This design was run with modified .lib files in place of the original ASAP7 PDK's. Gate delays, capacitances and power were changed (see the excerpt below), so these are not the results of the original ASAP7. The PDK's .lef, .gds and wire RC files are unchanged.

## src/rtl/debounce_sync_if.sv

```systemverilog
// Signal bundle between a raw-input source and the debounce/synchroniser stage.
// The slave side is the debouncer; the master side drives raw_in/clear_glitch.
// fsm_state mirrors the debouncer's qualification state for observation.
interface debounce_sync_if;
   logic       raw_in;
   logic       clear_glitch;
   logic       clean;
   logic       busy;
   logic [7:0] glitch_cnt;
   logic [1:0] fsm_state;

   modport master (
      output raw_in,
      output clear_glitch,
      input  clean,
      input  busy,
      input  glitch_cnt,
      input  fsm_state
   );

   modport slave (
      input  raw_in,
      input  clear_glitch,
      output clean,
      output busy,
      output glitch_cnt,
      output fsm_state
   );
endinterface

```

## src/rtl/debounce_sync.sv

```systemverilog
// Synchroniser plus debounce filter in front of the either-edge detector.
// raw_in is brought into the clk domain through a plain flop chain. A new level
// reaches clean only after STABLE_CYCLES consecutive equal samples. Candidate
// transitions that fall back early are counted in a saturating glitch counter.
// fsm_state encoding: 0 STABLE_LO, 1 WAIT_HI, 2 STABLE_HI, 3 WAIT_LO.
module debounce_sync #(
   parameter int   SYNC_STAGES   = 2,
   parameter int   STABLE_CYCLES = 4,
   parameter logic INIT_LEVEL    = 1'b0
) (
   input logic           clk,
   input logic           rst,
   debounce_sync_if.slave bus
);

   localparam int CW = $clog2(STABLE_CYCLES);
   localparam logic [CW-1:0] CNT_LAST = CW'(STABLE_CYCLES - 1);

   typedef enum logic [1:0] {
      STABLE_LO = 2'd0,
      WAIT_HI   = 2'd1,
      STABLE_HI = 2'd2,
      WAIT_LO   = 2'd3
   } state_t;

   logic [SYNC_STAGES-1:0] sync_q;
   logic                   s;
   state_t                 state;
   logic [CW-1:0]          cnt;
   logic                   clean_q;
   logic                   busy_q;
   logic [7:0]             glitch_q;
   logic                   glitch_evt;

   // Synchroniser shift register: pure flop chain, no logic between stages.
   always_ff @(posedge clk) begin
      if (rst) begin
         sync_q <= {SYNC_STAGES{INIT_LEVEL}};
      end else begin
         sync_q <= {sync_q[SYNC_STAGES-2:0], bus.raw_in};
      end
   end

   assign s = sync_q[SYNC_STAGES-1];

   // A glitch is a WAIT state seeing the old level again before qualification.
   assign glitch_evt = ((state == WAIT_HI) && !s) || ((state == WAIT_LO) && s);

   // Qualification FSM with registered clean/busy and the glitch counter.
   always_ff @(posedge clk) begin
      if (rst) begin
         state    <= INIT_LEVEL ? STABLE_HI : STABLE_LO;
         cnt      <= '0;
         clean_q  <= INIT_LEVEL;
         busy_q   <= 1'b0;
         glitch_q <= 8'd0;
      end else begin
         case (state)
            STABLE_LO: begin
               if (s) begin
                  state  <= WAIT_HI;
                  cnt    <= CW'(1);
                  busy_q <= 1'b1;
               end
            end
            WAIT_HI: begin
               if (!s) begin
                  state  <= STABLE_LO;
                  cnt    <= '0;
                  busy_q <= 1'b0;
               end else if (cnt == CNT_LAST) begin
                  state   <= STABLE_HI;
                  cnt     <= '0;
                  clean_q <= 1'b1;
                  busy_q  <= 1'b0;
               end else begin
                  cnt <= cnt + 1'b1;
               end
            end
            STABLE_HI: begin
               if (!s) begin
                  state  <= WAIT_LO;
                  cnt    <= CW'(1);
                  busy_q <= 1'b1;
               end
            end
            WAIT_LO: begin
               if (s) begin
                  state  <= STABLE_HI;
                  cnt    <= '0;
                  busy_q <= 1'b0;
               end else if (cnt == CNT_LAST) begin
                  state   <= STABLE_LO;
                  cnt     <= '0;
                  clean_q <= 1'b0;
                  busy_q  <= 1'b0;
               end else begin
                  cnt <= cnt + 1'b1;
               end
            end
            default: begin
               state  <= STABLE_LO;
               cnt    <= '0;
               busy_q <= 1'b0;
            end
         endcase

         // Clear beats a simultaneous glitch; the count saturates at 255.
         if (bus.clear_glitch) begin
            glitch_q <= 8'd0;
         end else if (glitch_evt && (glitch_q != 8'hFF)) begin
            glitch_q <= glitch_q + 8'd1;
         end
      end
   end

   assign bus.clean      = clean_q;
   assign bus.busy       = busy_q;
   assign bus.glitch_cnt = glitch_q;
   assign bus.fsm_state  = state;

endmodule

```

## src/flat_wrapper.sv

```systemverilog
// flat-port wrapper written by rule: the top's interface ports become plain ports
module debounce_sync_flat 
#(
   parameter int   SYNC_STAGES   = 2,
   parameter int   STABLE_CYCLES = 4,
   parameter logic INIT_LEVEL    = 1'b0
)
  (clk, rst, bus_raw_in, bus_clear_glitch, bus_clean, bus_busy, bus_glitch_cnt, bus_fsm_state);
  debounce_sync_if bus_i ();
  input logic clk;
  input logic rst;
  input wire logic [$bits(bus_i.raw_in)-1:0] bus_raw_in;
  input wire logic [$bits(bus_i.clear_glitch)-1:0] bus_clear_glitch;
  output wire logic [$bits(bus_i.clean)-1:0] bus_clean;
  output wire logic [$bits(bus_i.busy)-1:0] bus_busy;
  output wire logic [$bits(bus_i.glitch_cnt)-1:0] bus_glitch_cnt;
  output wire logic [$bits(bus_i.fsm_state)-1:0] bus_fsm_state;
  assign bus_i.raw_in = bus_raw_in;
  assign bus_i.clear_glitch = bus_clear_glitch;
  assign bus_clean = bus_i.clean;
  assign bus_busy = bus_i.busy;
  assign bus_glitch_cnt = bus_i.glitch_cnt;
  assign bus_fsm_state = bus_i.fsm_state;
  debounce_sync #(.SYNC_STAGES(SYNC_STAGES), .STABLE_CYCLES(STABLE_CYCLES), .INIT_LEVEL(INIT_LEVEL)) u_core (.clk(clk), .rst(rst), .bus(bus_i));
endmodule
```

## config.mk

```make
export PLATFORM = asap7
export DESIGN_NAME = debounce_sync_flat
export DESIGN_NICKNAME = d
export VERILOG_FILES = /design/src/rtl/debounce_sync_if.sv /design/src/rtl/debounce_sync.sv /design/src/flat_wrapper.sv
export SDC_FILE = /design/constraint.sdc
export NUM_CORES = 1
export LEC_CHECK = 0
export ABC_AREA = 1
export BC_NLDM_LIB_FILES = /design/modified/asap7sc7p5t_AO_RVT_FF_nldm_211120.lib /design/modified/asap7sc7p5t_INVBUF_RVT_FF_nldm_220122.lib /design/modified/asap7sc7p5t_OA_RVT_FF_nldm_211120.lib /design/modified/asap7sc7p5t_SIMPLE_RVT_FF_nldm_211120.lib /design/modified/asap7sc7p5t_SEQ_RVT_FF_nldm_220123.lib
export BUFFER_PORTS_ARGS = -buffer_cell BUFx2_ASAP7_75t_R
export CORE_MARGIN = 2
export CORE_UTILIZATION = 50
export CORNER = BC
export CTS_CLUSTER_SIZE = 14
export DETAILED_ROUTE_END_ITERATION = 10
export PLACE_DENSITY = 0.87
export SLEW_MARGIN = 20
export SYNTH_ARGS = -nofsm -noshare
export SYNTH_HDL_FRONTEND = slang
export SYNTH_SLANG_ARGS = --single-unit
```

## constraint.sdc

```tcl
# times in ps, capacitances in fF
create_clock -name clk -period 110 [get_ports clk]
set_clock_uncertainty 10 [all_clocks]
set_input_delay 33 -clock clk [delete_from_list [all_inputs] [get_ports clk]]
set_output_delay 33 -clock clk [all_outputs]
set_load 0.5 [all_outputs]
```

## asap7_excerpts/config.mk

```make
# Excerpt of asap7/config.mk
# A value set with ?= is a default, which the design's own settings replace.
export DONT_USE_CELLS          = *x1p*_ASAP7* *xp*_ASAP7*
export DONT_USE_CELLS          += SDF* ICG*
export MIN_ROUTING_LAYER       ?= M2
export MIN_CLK_ROUTING_LAYER   ?= M4
export MAX_ROUTING_LAYER       ?= M7
```

## asap7_excerpts/tech.lef

```lef
# Excerpt of asap7/lef/asap7_tech_1x_201209.lef
LAYER M2
  TYPE ROUTING ;
  DIRECTION HORIZONTAL ;
  WIDTH 0.018 ;
  PITCH 0.045 0.036 ;
END M2
LAYER M3
  TYPE ROUTING ;
  DIRECTION VERTICAL ;
  PITCH 0.036 ;
  WIDTH 0.018 ;
END M3
LAYER M4
  TYPE ROUTING ;
  DIRECTION HORIZONTAL ;
  PITCH 0.048 ;
  WIDTH 0.024 ;
END M4
LAYER M5
  TYPE ROUTING ;
  DIRECTION VERTICAL ;
  PITCH 0.048 ;
  WIDTH 0.024 ;
END M5
LAYER M6
  TYPE ROUTING ;
  DIRECTION HORIZONTAL ;
  PITCH 0.064 ;
  WIDTH 0.032 ;
END M6
LAYER M7
  TYPE ROUTING ;
  DIRECTION VERTICAL ;
  PITCH 0.064 ;
  WIDTH 0.032 ;
  TYPE ROUTING ;
  DIRECTION VERTICAL ;
END M7
# Excerpt of asap7/lef/asap7sc7p5t_28_R_1x_220121a.lef
SITE asap7sc7p5t
  CLASS CORE ;
  SIZE 0.054 BY 0.270 ;
END asap7sc7p5t
```

## asap7_excerpts/setRC.tcl

```tcl
# Excerpt of asap7/setRC.tcl
# Resistance in kohm and capacitance in fF, per um of wire. Final timing uses extracted values instead.
set_layer_rc -layer M2 -resistance 4.62311E-02 -capacitance 1.84542E-01
set_layer_rc -layer M3 -resistance 3.63251E-02 -capacitance 1.53955E-01
set_layer_rc -layer M4 -resistance 2.03083E-02 -capacitance 1.89434E-01
set_layer_rc -layer M5 -resistance 1.93005E-02 -capacitance 1.71593E-01
set_layer_rc -layer M6 -resistance 1.18619E-02 -capacitance 1.76146E-01
set_layer_rc -layer M7 -resistance 1.25311E-02 -capacitance 1.47030E-01
set_wire_rc -signal -resistance 3.23151E-02 -capacitance 1.73323E-01
set_wire_rc -clock -resistance 5.13971E-02 -capacitance 1.44549E-01
```

## asap7_excerpts/modified/cells.lib

```liberty
/* modified .lib: these are not the original PDK's values */
/* An excerpt, not the whole library; the values are the modified ones that the flow read. Cells:
   for some kinds of gate, the type with the most total area after synthesis of run 1. It also
   covers part of the worst setup path after synthesis of run 1. Some of that path's arcs have their
   delay table, with only the index points near the path's slews and loads. Further tables are
   examples, with their first few index points only. Units and nominal conditions, the same in each
   file, are given once. Everything else is left out. */
/* /design/modified/asap7sc7p5t_AO_RVT_FF_nldm_211120.lib (modified) */
library (asap7sc7p5t_AO_RVT_FF_nldm_211120) {
  delay_model : table_lookup;
  capacitive_load_unit (1,ff);
  leakage_power_unit : "1pW";
  time_unit : "1ps";
  voltage_unit : "1V";
  nom_voltage : 0.77;
  lu_table_template (delay_template_7x7_x1) {
    variable_1 : input_net_transition;
    variable_2 : total_output_net_capacitance;
  }
  power_lut_template (power_template_7x7_x1) {
    variable_1 : input_transition_time;
    variable_2 : total_output_net_capacitance;
  }
  cell (AOI21x1_ASAP7_75t_R) {
    area : 0.11664;
    leakage_power () {
      value : 41.2042;
    }
    pin (Y) {
      direction : output;
      function : "(!A1 * !B) + (!A2 * !B)";
      timing () {
        related_pin : "A1";
        timing_sense : negative_unate;
        timing_type : combinational;
        cell_rise (delay_template_7x7_x1) {
          index_1 ("5, 10, 20");
          index_2 ("0.36, 0.72, 1.44");
          values ( \
            "4.23738, 4.9731, 6.37491", \
            "4.90493, 5.72283, 7.14892", \
            "5.81824, 6.76002, 8.4414" \
          );
        }
      }
      internal_power () {
        related_pin : "B";
        when : "(!A1 * !A2)";
        rise_power (power_template_7x7_x1) {
          index_1 ("5, 10");
          index_2 ("0.36, 0.72");
          values ( \
            "0.305312, 0.309807", \
            "0.300174, 0.302668" \
          );
        }
      }
    }
    pin (A1) {
      direction : input;
      capacitance : 1.22739;
      rise_capacitance : 1.21105;
      fall_capacitance : 1.22739;
    }
    pin (A2) {
      direction : input;
      capacitance : 1.07887;
      rise_capacitance : 1.07795;
      fall_capacitance : 1.07887;
    }
    pin (B) {
      direction : input;
      capacitance : 1.2292;
      rise_capacitance : 1.2292;
      fall_capacitance : 1.22674;
    }
  }
}
/* /design/modified/asap7sc7p5t_INVBUF_RVT_FF_nldm_220122.lib (modified) */
library (asap7sc7p5t_INVBUF_RVT_FF_nldm_211120) {
  lu_table_template (delay_template_7x7_x1) {
    variable_1 : input_net_transition;
    variable_2 : total_output_net_capacitance;
  }
  cell (BUFx3_ASAP7_75t_R) {
    area : 0.08748;
    leakage_power () {
      value : 69.1465;
    }
    pin (Y) {
      direction : output;
      function : "A";
      timing () {
        related_pin : "A";
        timing_sense : positive_unate;
        timing_type : combinational;
        cell_rise (delay_template_7x7_x1) {
          index_1 ("5, 10");
          index_2 ("1.44, 2.88, 5.76");
          values ( \
            "8.23536, 9.4222, 11.4796", \
            "9.32074, 10.4921, 12.5417" \
          );
        }
      }
    }
    pin (A) {
      direction : input;
      capacitance : 0.651902;
      rise_capacitance : 0.651764;
      fall_capacitance : 0.651902;
    }
  }
  cell (INVx1_ASAP7_75t_R) {
    area : 0.04374;
    leakage_power () {
      value : 15.0035;
    }
    pin (Y) {
      direction : output;
      function : "!A";
    }
    pin (A) {
      direction : input;
      capacitance : 0.847808;
      rise_capacitance : 0.847761;
      fall_capacitance : 0.847808;
    }
  }
  cell (INVx4_ASAP7_75t_R) {
    area : 0.08748;
    pin (Y) {
      direction : output;
      function : "!A";
      timing () {
        related_pin : "A";
        timing_sense : negative_unate;
        timing_type : combinational;
        cell_rise (delay_template_7x7_x1) {
          index_1 ("10, 20, 40");
          index_2 ("2.88, 5.76");
          values ( \
            "6.5005, 8.83527", \
            "8.53449, 11.5864", \
            "11.31, 15.3418" \
          );
        }
      }
    }
    pin (A) {
      direction : input;
      capacitance : 3.21569;
      rise_capacitance : 3.21569;
      fall_capacitance : 3.21112;
    }
  }
}
/* /design/modified/asap7sc7p5t_OA_RVT_FF_nldm_211120.lib (modified) */
library (asap7sc7p5t_OA_RVT_FF_nldm_211120) {
  lu_table_template (delay_template_7x7_x1) {
    variable_1 : input_net_transition;
    variable_2 : total_output_net_capacitance;
  }
  cell (OAI21x1_ASAP7_75t_R) {
    area : 0.11664;
    leakage_power () {
      value : 61.355;
    }
    pin (Y) {
      direction : output;
      function : "(!A1 * !A2) + (!B)";
      timing () {
        related_pin : "A1";
        timing_sense : negative_unate;
        timing_type : combinational;
        cell_rise (delay_template_7x7_x1) {
          index_1 ("5, 10");
          index_2 ("0.72, 1.44, 2.88");
          values ( \
            "7.16665, 8.96764, 12.4522", \
            "8.58175, 10.3545, 13.8497" \
          );
        }
      }
    }
    pin (A1) {
      direction : input;
      capacitance : 1.54901;
      rise_capacitance : 1.54901;
      fall_capacitance : 1.53115;
    }
    pin (A2) {
      direction : input;
      capacitance : 1.34865;
      rise_capacitance : 1.34701;
      fall_capacitance : 1.34865;
    }
    pin (B) {
      direction : input;
      capacitance : 1.72361;
      rise_capacitance : 1.72284;
      fall_capacitance : 1.72361;
    }
  }
}
/* /design/modified/asap7sc7p5t_SIMPLE_RVT_FF_nldm_211120.lib (modified) */
library (asap7sc7p5t_SIMPLE_RVT_FF_nldm_250407) {
  lu_table_template (delay_template_7x7) {
    variable_1 : input_net_transition;
    variable_2 : total_output_net_capacitance;
  }
  power_lut_template (power_template_7x7) {
    variable_1 : input_transition_time;
    variable_2 : total_output_net_capacitance;
  }
  cell (AND2x2_ASAP7_75t_R) {
    area : 0.08748;
    cell_leakage_power : 58.4893;
    leakage_power () {
      value : 58.4893;
    }
    pin (Y) {
      direction : output;
      function : "(A * B)";
      timing () {
        related_pin : "A";
        timing_sense : positive_unate;
        timing_type : combinational;
        cell_rise (delay_template_7x7) {
          index_1 ("5, 10, 20");
          index_2 ("1.44, 2.88");
          values ( \
            "13.1938, 15.453", \
            "14.0745, 16.3315", \
            "15.6461, 17.9151" \
          );
        }
      }
    }
    pin (A) {
      direction : input;
      capacitance : 0.576838;
      rise_capacitance : 0.576838;
      fall_capacitance : 0.565321;
    }
    pin (B) {
      direction : input;
      capacitance : 0.588551;
      rise_capacitance : 0.587662;
      fall_capacitance : 0.588551;
    }
  }
  cell (NAND2x1_ASAP7_75t_R) {
    area : 0.08748;
    cell_leakage_power : 41.623;
    leakage_power () {
      value : 41.623;
    }
    pin (Y) {
      direction : output;
      function : "(!A) + (!B)";
      timing () {
        related_pin : "B";
        timing_sense : negative_unate;
        timing_type : combinational;
        cell_fall (delay_template_7x7) {
          index_1 ("5, 10, 20");
          index_2 ("1.44, 2.88, 5.76");
          values ( \
            "4.42846, 6.40975, 10.3187", \
            "5.39139, 7.41449, 11.333", \
            "6.67231, 9.26195, 13.3835" \
          );
        }
      }
      internal_power () {
        related_pin : "B";
        rise_power (power_template_7x7) {
          index_1 ("5, 10, 20");
          index_2 ("0.72, 1.44, 2.88");
          values ( \
            "0.191654, 0.20954, 0.225905", \
            "0.1748, 0.190318, 0.208367", \
            "0.168841, 0.178125, 0.190579" \
          );
        }
      }
    }
    pin (A) {
      direction : input;
      capacitance : 1.03582;
      rise_capacitance : 1.03582;
      fall_capacitance : 1.0035;
    }
    pin (B) {
      direction : input;
      capacitance : 1.03733;
      rise_capacitance : 1.03578;
      fall_capacitance : 1.03733;
    }
  }
  cell (NAND3x2_ASAP7_75t_R) {
    area : 0.2916;
    pin (Y) {
      direction : output;
      function : "(!A) + (!B) + (!C)";
      timing () {
        related_pin : "B";
        timing_sense : negative_unate;
        timing_type : combinational;
        cell_rise (delay_template_7x7) {
          index_1 ("10, 20");
          index_2 ("1.44, 2.88");
          values ( \
            "7.38601, 8.7898", \
            "9.4535, 11.0185" \
          );
        }
      }
    }
    pin (A) {
      direction : input;
      capacitance : 2.77546;
      rise_capacitance : 2.76572;
      fall_capacitance : 2.77546;
    }
    pin (B) {
      direction : input;
      capacitance : 2.7081;
      rise_capacitance : 2.7081;
      fall_capacitance : 2.62192;
    }
    pin (C) {
      direction : input;
      capacitance : 2.51261;
      rise_capacitance : 2.51261;
      fall_capacitance : 2.41923;
    }
  }
  cell (NOR2x1_ASAP7_75t_R) {
    area : 0.08748;
    cell_leakage_power : 22.019;
    leakage_power () {
      value : 22.019;
    }
    pin (Y) {
      direction : output;
      function : "(!A * !B)";
    }
    pin (A) {
      direction : input;
      capacitance : 1.01318;
      rise_capacitance : 0.979058;
      fall_capacitance : 1.01318;
    }
    pin (B) {
      direction : input;
      capacitance : 1.0269;
      rise_capacitance : 1.0269;
      fall_capacitance : 1.02507;
    }
  }
  cell (NOR2x2_ASAP7_75t_R) {
    area : 0.1458;
    pin (Y) {
      direction : output;
      function : "(!A * !B)";
      timing () {
        related_pin : "B";
        timing_sense : negative_unate;
        timing_type : combinational;
        cell_fall (delay_template_7x7) {
          index_1 ("5, 10, 20, 40");
          index_2 ("2.88, 5.76, 11.52");
          values ( \
            "5.24145, 7.61097, 12.2252", \
            "6.24698, 8.64402, 13.2906", \
            "7.85604, 10.7078, 15.4217", \
            "9.96207, 13.6904, 19.532" \
          );
        }
      }
    }
    pin (A) {
      direction : input;
      capacitance : 1.96073;
      rise_capacitance : 1.89607;
      fall_capacitance : 1.96073;
    }
    pin (B) {
      direction : input;
      capacitance : 2.07072;
      rise_capacitance : 2.07072;
      fall_capacitance : 2.06679;
    }
  }
  cell (XOR2x2_ASAP7_75t_R) {
    area : 0.16038;
    cell_leakage_power : 126.176;
    leakage_power () {
      value : 126.176;
    }
    pin (Y) {
      direction : output;
      function : "(A * !B) + (!A * B)";
      timing () {
        related_pin : "A";
        timing_sense : non_unate;
        timing_type : combinational;
        cell_rise (delay_template_7x7) {
          index_1 ("5, 10, 20");
          index_2 ("1.44, 2.88");
          values ( \
            "24.6444, 27.4026", \
            "26.2099, 28.9724", \
            "28.9324, 31.6973" \
          );
        }
      }
    }
    pin (A) {
      direction : input;
      capacitance : 1.24478;
      rise_capacitance : 1.1484;
      fall_capacitance : 1.24478;
    }
    pin (B) {
      direction : input;
      capacitance : 1.35217;
      rise_capacitance : 1.35217;
      fall_capacitance : 1.344;
    }
  }
}
/* /design/modified/asap7sc7p5t_SEQ_RVT_FF_nldm_220123.lib (modified) */
library (asap7sc7p5t_SEQ_RVT_FF_nldm_220123) {
  lu_table_template (delay_template_7x7) {
    variable_1 : input_net_transition;
    variable_2 : total_output_net_capacitance;
  }
  power_lut_template (passive_power_template_7x1) {
    variable_1 : input_transition_time;
  }
  cell (DFFHQNx1_ASAP7_75t_R) {
    area : 0.2916;
    leakage_power () {
      value : 67.8141;
    }
    pin (QN) {
      direction : output;
      function : "IQN";
      timing () {
        related_pin : "CLK";
        timing_sense : non_unate;
        timing_type : rising_edge;
        cell_fall (delay_template_7x7) {
          index_1 ("5, 10");
          index_2 ("5.76, 11.52, 23.04");
          values ( \
            "42.3574, 54.7706, 77.6668", \
            "43.6414, 56.0422, 78.9521" \
          );
        }
      }
    }
    pin (CLK) {
      direction : input;
      capacitance : 0.673393;
      rise_capacitance : 0.667509;
      fall_capacitance : 0.673393;
      internal_power () {
        when : "(!D * !QN)";
        fall_power (passive_power_template_7x1) {
          index_1 ("5, 10, 20");
          values ( \
            "0.992716, 0.984703, 0.977571" \
          );
        }
      }
    }
    pin (D) {
      direction : input;
      capacitance : 0.801542;
      rise_capacitance : 0.801542;
      fall_capacitance : 0.79884;
    }
    ff (IQN,IQNN) {
      clocked_on : "CLK";
      next_state : "!D";
    }
  }
}
```

# results with the modified .lib
======== Use of the excerpt's cells after synthesis of run 1 ========
instances and area
  cell                          number  total area (µm²)
  DFFHQNx1                      16      4.666
  NAND2x1                       20      1.750
  AOI21x1                       10      1.166
  NOR2x1                        13      1.137
  NOR2x2                        7       1.021
  INVx1                         14      0.612
  NAND3x2                       1       0.292
  AND2x2                        2       0.175
  XOR2x2                        1       0.160
  OAI21x1                       1       0.117
  BUFx3                         1       0.087
  INVx4                         1       0.087
  types not in the excerpt (7)  20      2.493
  all cells                     107     13.764

======== Cell delays on the worst setup path before layout of run 1 ========
No wires, ideal clock.
start of the path
  path kind ............................... register to register
  launch clock arrival .................... 0.0 ps
arc by arc
  cell      timing arc  transitions  input slew (ps)  fanout  load capacitance (fF)  arc delay (ps)  arrival at the output (ps)
  DFFHQNx1  CLK->QN     rise->fall   0.0              3       6.17                   42.0            42.0
  INVx4     A->Y        fall->rise   33.7             3       4.03                   11.9            53.9
  NAND2x1   B->Y        rise->fall   14.3             3       3.88                   9.6             63.5
  NAND3x2   B->Y        fall->rise   16.2             2       2.69                   10.0            73.5
  NOR2x2    B->Y        rise->fall   13.2             8       8.25                   11.3            84.8
  NAND2x1   B->Y        fall->rise   17.0             1       1.04                   7.0             91.8
  NAND2x1   B->Y        rise->fall   9.2              1       2.07                   6.1             97.9
  NOR2x2    B->Y        fall->rise   8.5              1       0.80                   4.2             102.1
at the end point
  data arrival time ....................... 102.1 ps
  required time ........................... 87.5 ps
  setup slack ............................. -14.6 ps

# results with the modified .lib
==> impl_metrics.json, run 1 <==
{
  "status": "finished with violations",
  "violations": "negative setup slack",
  "drv_slew": 0,
  "overflow": 0,
  "area_growth_pct": 61.65,
  "gp_congestion": 0.4948,
  "intPower_mw": 0.3941,
  "critPathKind": "register to primary output",
  "cp.arrival_ps": 92,
  "die_h_um": 9.246,
  "worst_slack_ps": -24.96,
  "postCtsHoldBufs": 0,
  "antenna_left": 0,
  "synth_common_cells": "NAND2x1, DFFHQNx1, INVx1",
  "p_switching_mw": 0.1166,
  "ys_types": 19,
  "rr_startpoint": "u_core.bus.fsm_state[1]",
  "hpwl_um": 215.8,
  "clkTransAtPathRegs_ps": 19,
  "rsz0062_at_grt": "yes",
  "synthArstFlopShare_pct": 0,
  "period_needed_ps": 135.0,
  "std_cell_rows": 18,
  "synthFlopType": "DFFHQNx1",
  "die_w_um": 9.246,
  "pwr-share-seq_pct": 59.8,
  "layout-drive-gt1-share_pct": 58.15,
  "clock_path_buffers": 2,
  "crit_required_ps": 67,
  "critPathMaxFanout": 2,
  "drt_wl_total_um": 389,
  "viasPerCell": 5.682,
  "drt_iter0_drc": 5,
  "grt_max_degree": 10,
  "netlist_instances": 107,
  "critPathMostFrequentCell": "BUFx6f",
  "cp_cell_sequence": "INVx5 > BUFx6f > BUFx6f",
  "h-tree-depth": 1,
  "reg2reg_depth": 8,
  "drc": 0,
  "post-route-period-util_pct": 122.7,
  "cts.sinks": 16,
  "cp-endpoint": "bus_fsm_state[1]",
  "ir_drop_uv": 16020,
  "post_synth.cell_area_avg_um2": 0.1286,
  "synthesis.area_um2": 13.76,
  "maxCapViolCount": 0,
  "first_pass_iters": 2,
  "p_leak_nw": 9.529,
  "powerDensity_nw_per_um2": 22950,
  "cts_root_buffer": "BUFx2",
  "final_hold_viol_count": 0,
  "end_kind": "primary output",
  "syn_nets": 111,
  "dieArea_um2": 85.49,
  "slowest_stage": "DFFHQNx2",
  "cts_buffers": 3,
  "clkLatencyLatePin_ps": 24,
  "yosysTopAreaCell": "DFFHQNx1",
  "finalSetupTns_ps": -419.4,
  "r2r_end": "u_core.bus.glitch_cnt[4]",
  "nNetsFinal": 189,
  "r2r_setup_slack_ps": -23,
  "n_antenna_cell": 0,
  "ys.warnings.count": 1,
  "dp_cells": 184,
  "hold_path.class": "input pin to register",
  "top_level_ports": 16,
  "start_util_pct": 54.63,
  "track_usage_pct": 4.712,
  "synthTopCellsByArea": "DFFHQNx1, NAND2x1, AOI21x1",
  "fmax_ghz": 7.410,
  "register_area_um2": 4.695,
  "start_kind": "register",
  "setup_viol": 25,
  "crit_start": "u_core.bus.fsm_state[1]",
  "slew_headroom_pct": 85.04,
  "multi_input_area_um2": 8.194,
  "swShare_pct": 22.82,
  "tightest_slew_ps": 47.89,
  "num_vias": 1250,
  "core_area_um2": 25.19,
  "yosysMostFrequentCell": "NAND2x1",
  "power_frac_comb_pct": 10.7,
  "p_clk_share_pct": 29.5,
  "num-fill-cells": 98,
  "grt_pass1_vias": 1140,
  "ys_seq_elements": 16,
  "placement.io_buffers": 15,
  "wl_per_cell_um": 1.768,
  "cpPeakStageDelay_ps": 44,
  "synth_top_area_share_pct": 33.90,
  "final_design_area_no_fill_um2": 22.25,
  "cts_tree": "done",
  "grt_pass1_wl_um": 534,
  "final_cell_count_no_fill": 220,
  "finalPower_mw": 0.5107,
  "dpl_cell_area_um2": 18.39,
  "seq_area_frac_synth_pct": 33.90
}
[power groups by stage]
stage | registers, mW | clock network (mW) | logic [mW]
floorplan | 0.317 | 0 | 0.0264
global placement | 0.316 | 0 | 0.0429
detailed placement | 0.316 | 0 | 0.0438
CTS | 0.305 | 0.149 | 0.0519
global route | 0.305 | 0.157 | 0.0561
finish | 0.305 | 0.151 | 0.0546
[placed cells by master, fill, tap and decap left out, types with 4 or more instances in the layout]
cell type / n
INVx1: 10
NOR2x2: 7
DFFHQNx1: 14
BUFx3: 62
NAND2x1: 17
BUFx6f: 9
AOI21x1: 10
BUFx2: 7
AO21x1: 5
NOR2x1: 13
NAND2x2: 7
AOI211x1: 4
INVx2: 5
[cell type report]
| class | instances | area share, % |
|---|---|---|
| multi-input combinational | 71 | 36.83 |
| timing repair buffer | 74 | 31.26 |
| sequential | 16 | 21.10 |
| inverter | 19 | 4.784 |
| tap | 36 | 4.718 |
| clock buffer | 4 | 1.311 |
[stage by stage]
| stage | worst slack [ps] | hold WS (ps) | util [%] |
|---|---|---|---|
| 4_1_cts | -24.44 | 5.670 | 85.30 |
| 6_report | -24.96 | 5.608 | 88.31 |
| 3_5_place_dp | -15.04 | 17.27 | 72.97 |
| 5_1_grt | -26.54 | 5.716 | 88.31 |
| 2_1_floorplan | -11.76 | 16.75 | - |
| 3_3_place_gp | -12.01 | 17.18 | 72.97 |
[kinds of logic after synthesis]
kind of cell	count (synthesis)	share of synthesized area, %
simple gates	50	39.51
flops	16	33.90
xor+xnor	1	1.165
compound gates	20	17.58
buf+inv	20	7.839
[how the worst min path moves through the flow]
stage	cells after the start	endpoint	slack, ps	start
2_1_floorplan	1	u_core.sync_q[1]	17	u_core.sync_q[0]
3_3_place_gp	1	u_core.sync_q[1]	17	u_core.sync_q[0]
3_5_place_dp	1	u_core.sync_q[1]	17	u_core.sync_q[0]
4_1_cts	3	u_core.sync_q[0]	6	bus_raw_in
5_1_grt	3	u_core.sync_q[0]	6	bus_raw_in
6_report	3	u_core.sync_q[0]	6	bus_raw_in
[per-layer routing]
metal  wire (um)  vias up  global-route usage (%)
M7             0        -                       0
M6             0        0                       0
M5             5        0                  0.8483
M4            32       12                   1.629
M3           218       73                   10.06
M2           132      684                   10.06
M1             -      481                       -
[timing repair]
action	CTS	global route
endpoints found under the setup margin	25	26
pin swaps	5	9
resized for setup	21	5
gates cloned	0	0
setup buffers	26	6
[worst max-delay path, delay by kind of cell, from the launching register on]
kind     cells  cell delay (ps)
flops        1               44
buf+inv      3               23
[state kept, by name, summed over array words and instances, names as in the netlist]
| signal | flops |
|---|---|
| u_core.bus.glitch_cnt | 8 |
| u_core.cnt | 2 |
| u_core.bus.busy | 1 |
| u_core.bus.fsm_state | 2 |
| u_core.sync_q | 2 |
| u_core.bus.clean | 1 |
Note: power is estimated with default switching activity, not from simulation.
==> run 2, diff against run 1 <==
- CELL_PAD_IN_SITES_DETAIL_PLACEMENT: not set -> 1
- CELL_PAD_IN_SITES_GLOBAL_PLACEMENT: not set -> 2
- CORE_UTILIZATION: 50 -> 33
# results with the modified .lib
==> run 2 against run 1 <==
  * The run still ends with negative setup slack unresolved
  * Global-route usage shrank 1.0 points
  * Clock-buffer cell count is the same
  * Register-to-register slack gained 7 ps
  * Die area grew 28%
  * Sequential power is essentially flat
  * Critical path type unchanged
  * Largest cell class unchanged
  * Highest routed layer unchanged
==> impl_metrics.json, run 2 (synthesis results as in run 1) <==
{
  "viasPerCell": 4.748,
  "num-fill-cells": 314,
  "finalSetupTns_ps": -322.3,
  "clkTransAtPathRegs_ps": 19,
  "final_util_pct": 57.89,
  "top_level_ports": 16,
  "std_cell_rows": 23,
  "overflow": 0,
  "end_kind": "primary output",
  "status": "finished with violations",
  "critPathMaxFanout": 2,
  "largest_register_ffs": 8,
  "cp.arrival_ps": 92,
  "die_w_um": 10.46,
  "track_usage_pct": 3.679,
  "drt_iter0_drc": 3,
  "grt_pass1_vias": 1218,
  "num_vias": 1111,
  "setup_viol": 25,
  "wl_per_cell_um": 1.346,
  "clkLatencyLatePin_ps": 24,
  "core_area_um2": 39.57,
  "die_h_um": 10.46,
  "n_antenna_cell": 0,
  "slew_headroom_pct": 85.01,
  "dpl_cell_area_um2": 19.00,
  "cts_tree": "done",
  "clock_path_buffers": 2,
  "critPathKind": "register to primary output",
  "dp_cells": 197,
  "cp-endpoint": "bus_fsm_state[1]",
  "grt_max_degree": 10,
  "layout-drive-gt1-share_pct": 59.57,
  "first_pass_iters": 2,
  "drc": 0,
  "final_cell_mix": "BUFx3, NAND2x1, DFFHQNx1",
  "post-route-period-util_pct": 122.8,
  "final_design_area_no_fill_um2": 22.91,
  "grt_pass1_wl_um": 525,
  "fmax_ghz": 7.405,
  "final_common_cell": "BUFx3",
  "r2r_setup_slack_ps": -16,
  "rr_startpoint": "u_core.bus.fsm_state[1]",
  "hold_path.class": "input pin to register",
  "area_growth_pct": 66.41,
  "dp_slack_ps": -11.02,
  "hold_slack_ps": 4.126,
  "nNetsFinal": 193,
  "gp_congestion": 0.4973,
  "maxCapViolCount": 0,
  "violations": "negative setup slack",
  "placement.io_buffers": 15,
  "period_needed_ps": 135.0,
  "cts_root_buffer": "BUFx2",
  "start_kind": "register",
  "rsz0062_at_grt": "yes",
  "cts.sinks": 16,
  "start_util_pct": 34.78,
  "powerDensity_nw_per_um2": 22280,
  "hpwl_um": 228.2,
  "register_area_um2": 4.695,
  "h-tree-depth": 1,
  "dieArea_um2": 109.4,
  "drv_slew": 0,
  "final_hold_viol_count": 0,
  "r2r_end": "u_core.bus.glitch_cnt[6]",
  "final_cell_count_no_fill": 234,
  "finalPower_mw": 0.5104,
  "ir_drop_uv": 5936,
  "antenna_left": 0,
  "postCtsHoldBufs": 0,
  "drt_wl_total_um": 315,
  "multi_input_area_um2": 8.194,
  "cts_buffers": 3,
  "reg2reg_depth": 8,
  "crit_start": "u_core.bus.fsm_state[1]",
  "tightest_slew_ps": 47.97,
  "worst_slack_ps": -25.05,
  "hold_depth": 3,
  "crit_required_ps": 67,
  "p_leak_nw": 9.809
}
run 2: how the worst min path moves through the flow:
| stage | start | endpoint | slack (ps) |
|---|---|---|---|
| 3_5_place_dp | u_core.sync_q[0] | u_core.sync_q[1] | 17 |
| 4_1_cts | bus_raw_in | u_core.sync_q[0] | 4 |
| 2_1_floorplan | u_core.sync_q[0] | u_core.sync_q[1] | 17 |
| 6_report | bus_raw_in | u_core.sync_q[0] | 4 |
| 3_3_place_gp | u_core.sync_q[0] | u_core.sync_q[1] | 17 |
| 5_1_grt | bus_raw_in | u_core.sync_q[0] | 3 |
run 2: area by class of cell:
| cell class | instances | area share (%) |
|---|---|---|
| sequential | 16 | 20.50 |
| clock buffer | 4 | 1.273 |
| multi-input combinational | 71 | 35.77 |
| inverter | 19 | 4.710 |
| timing repair buffer | 78 | 31.89 |
| tap | 46 | 5.856 |
run 2: report_power, final:
part           switching, mW  internal [mW]
registers            0.00311          0.302
logic                 0.0262         0.0299
clock network         0.0843         0.0647
run 2: worst max-delay path: stages (launching register included):
cell and delay (ps):
DFFHQNx2 37, BUFx6f 11, INVx5 5, BUFx6f 8
BUFx6f 7
run 2: repair_timing:
action                                  CTS  global route
pin swaps                                16             6
endpoints found under the setup margin   25            26
endpoints found under the hold margin     0             0
resized for setup                        24             1
setup buffers                            25             9
run 2: routing by layer:
| metal | up-vias | track usage (%) | wire length (um) |
|---|---|---|---|
| M1 | 489 | - | - |
| M2 | 595 | 6.198 | 109 |
| M3 | 20 | 9.149 | 186 |
| M4 | 7 | 1.568 | 16 |
| M5 | 0 | 0.5624 | 3 |
| M6 | 0 | 0 | 0 |
| M7 | - | 0 | 0 |
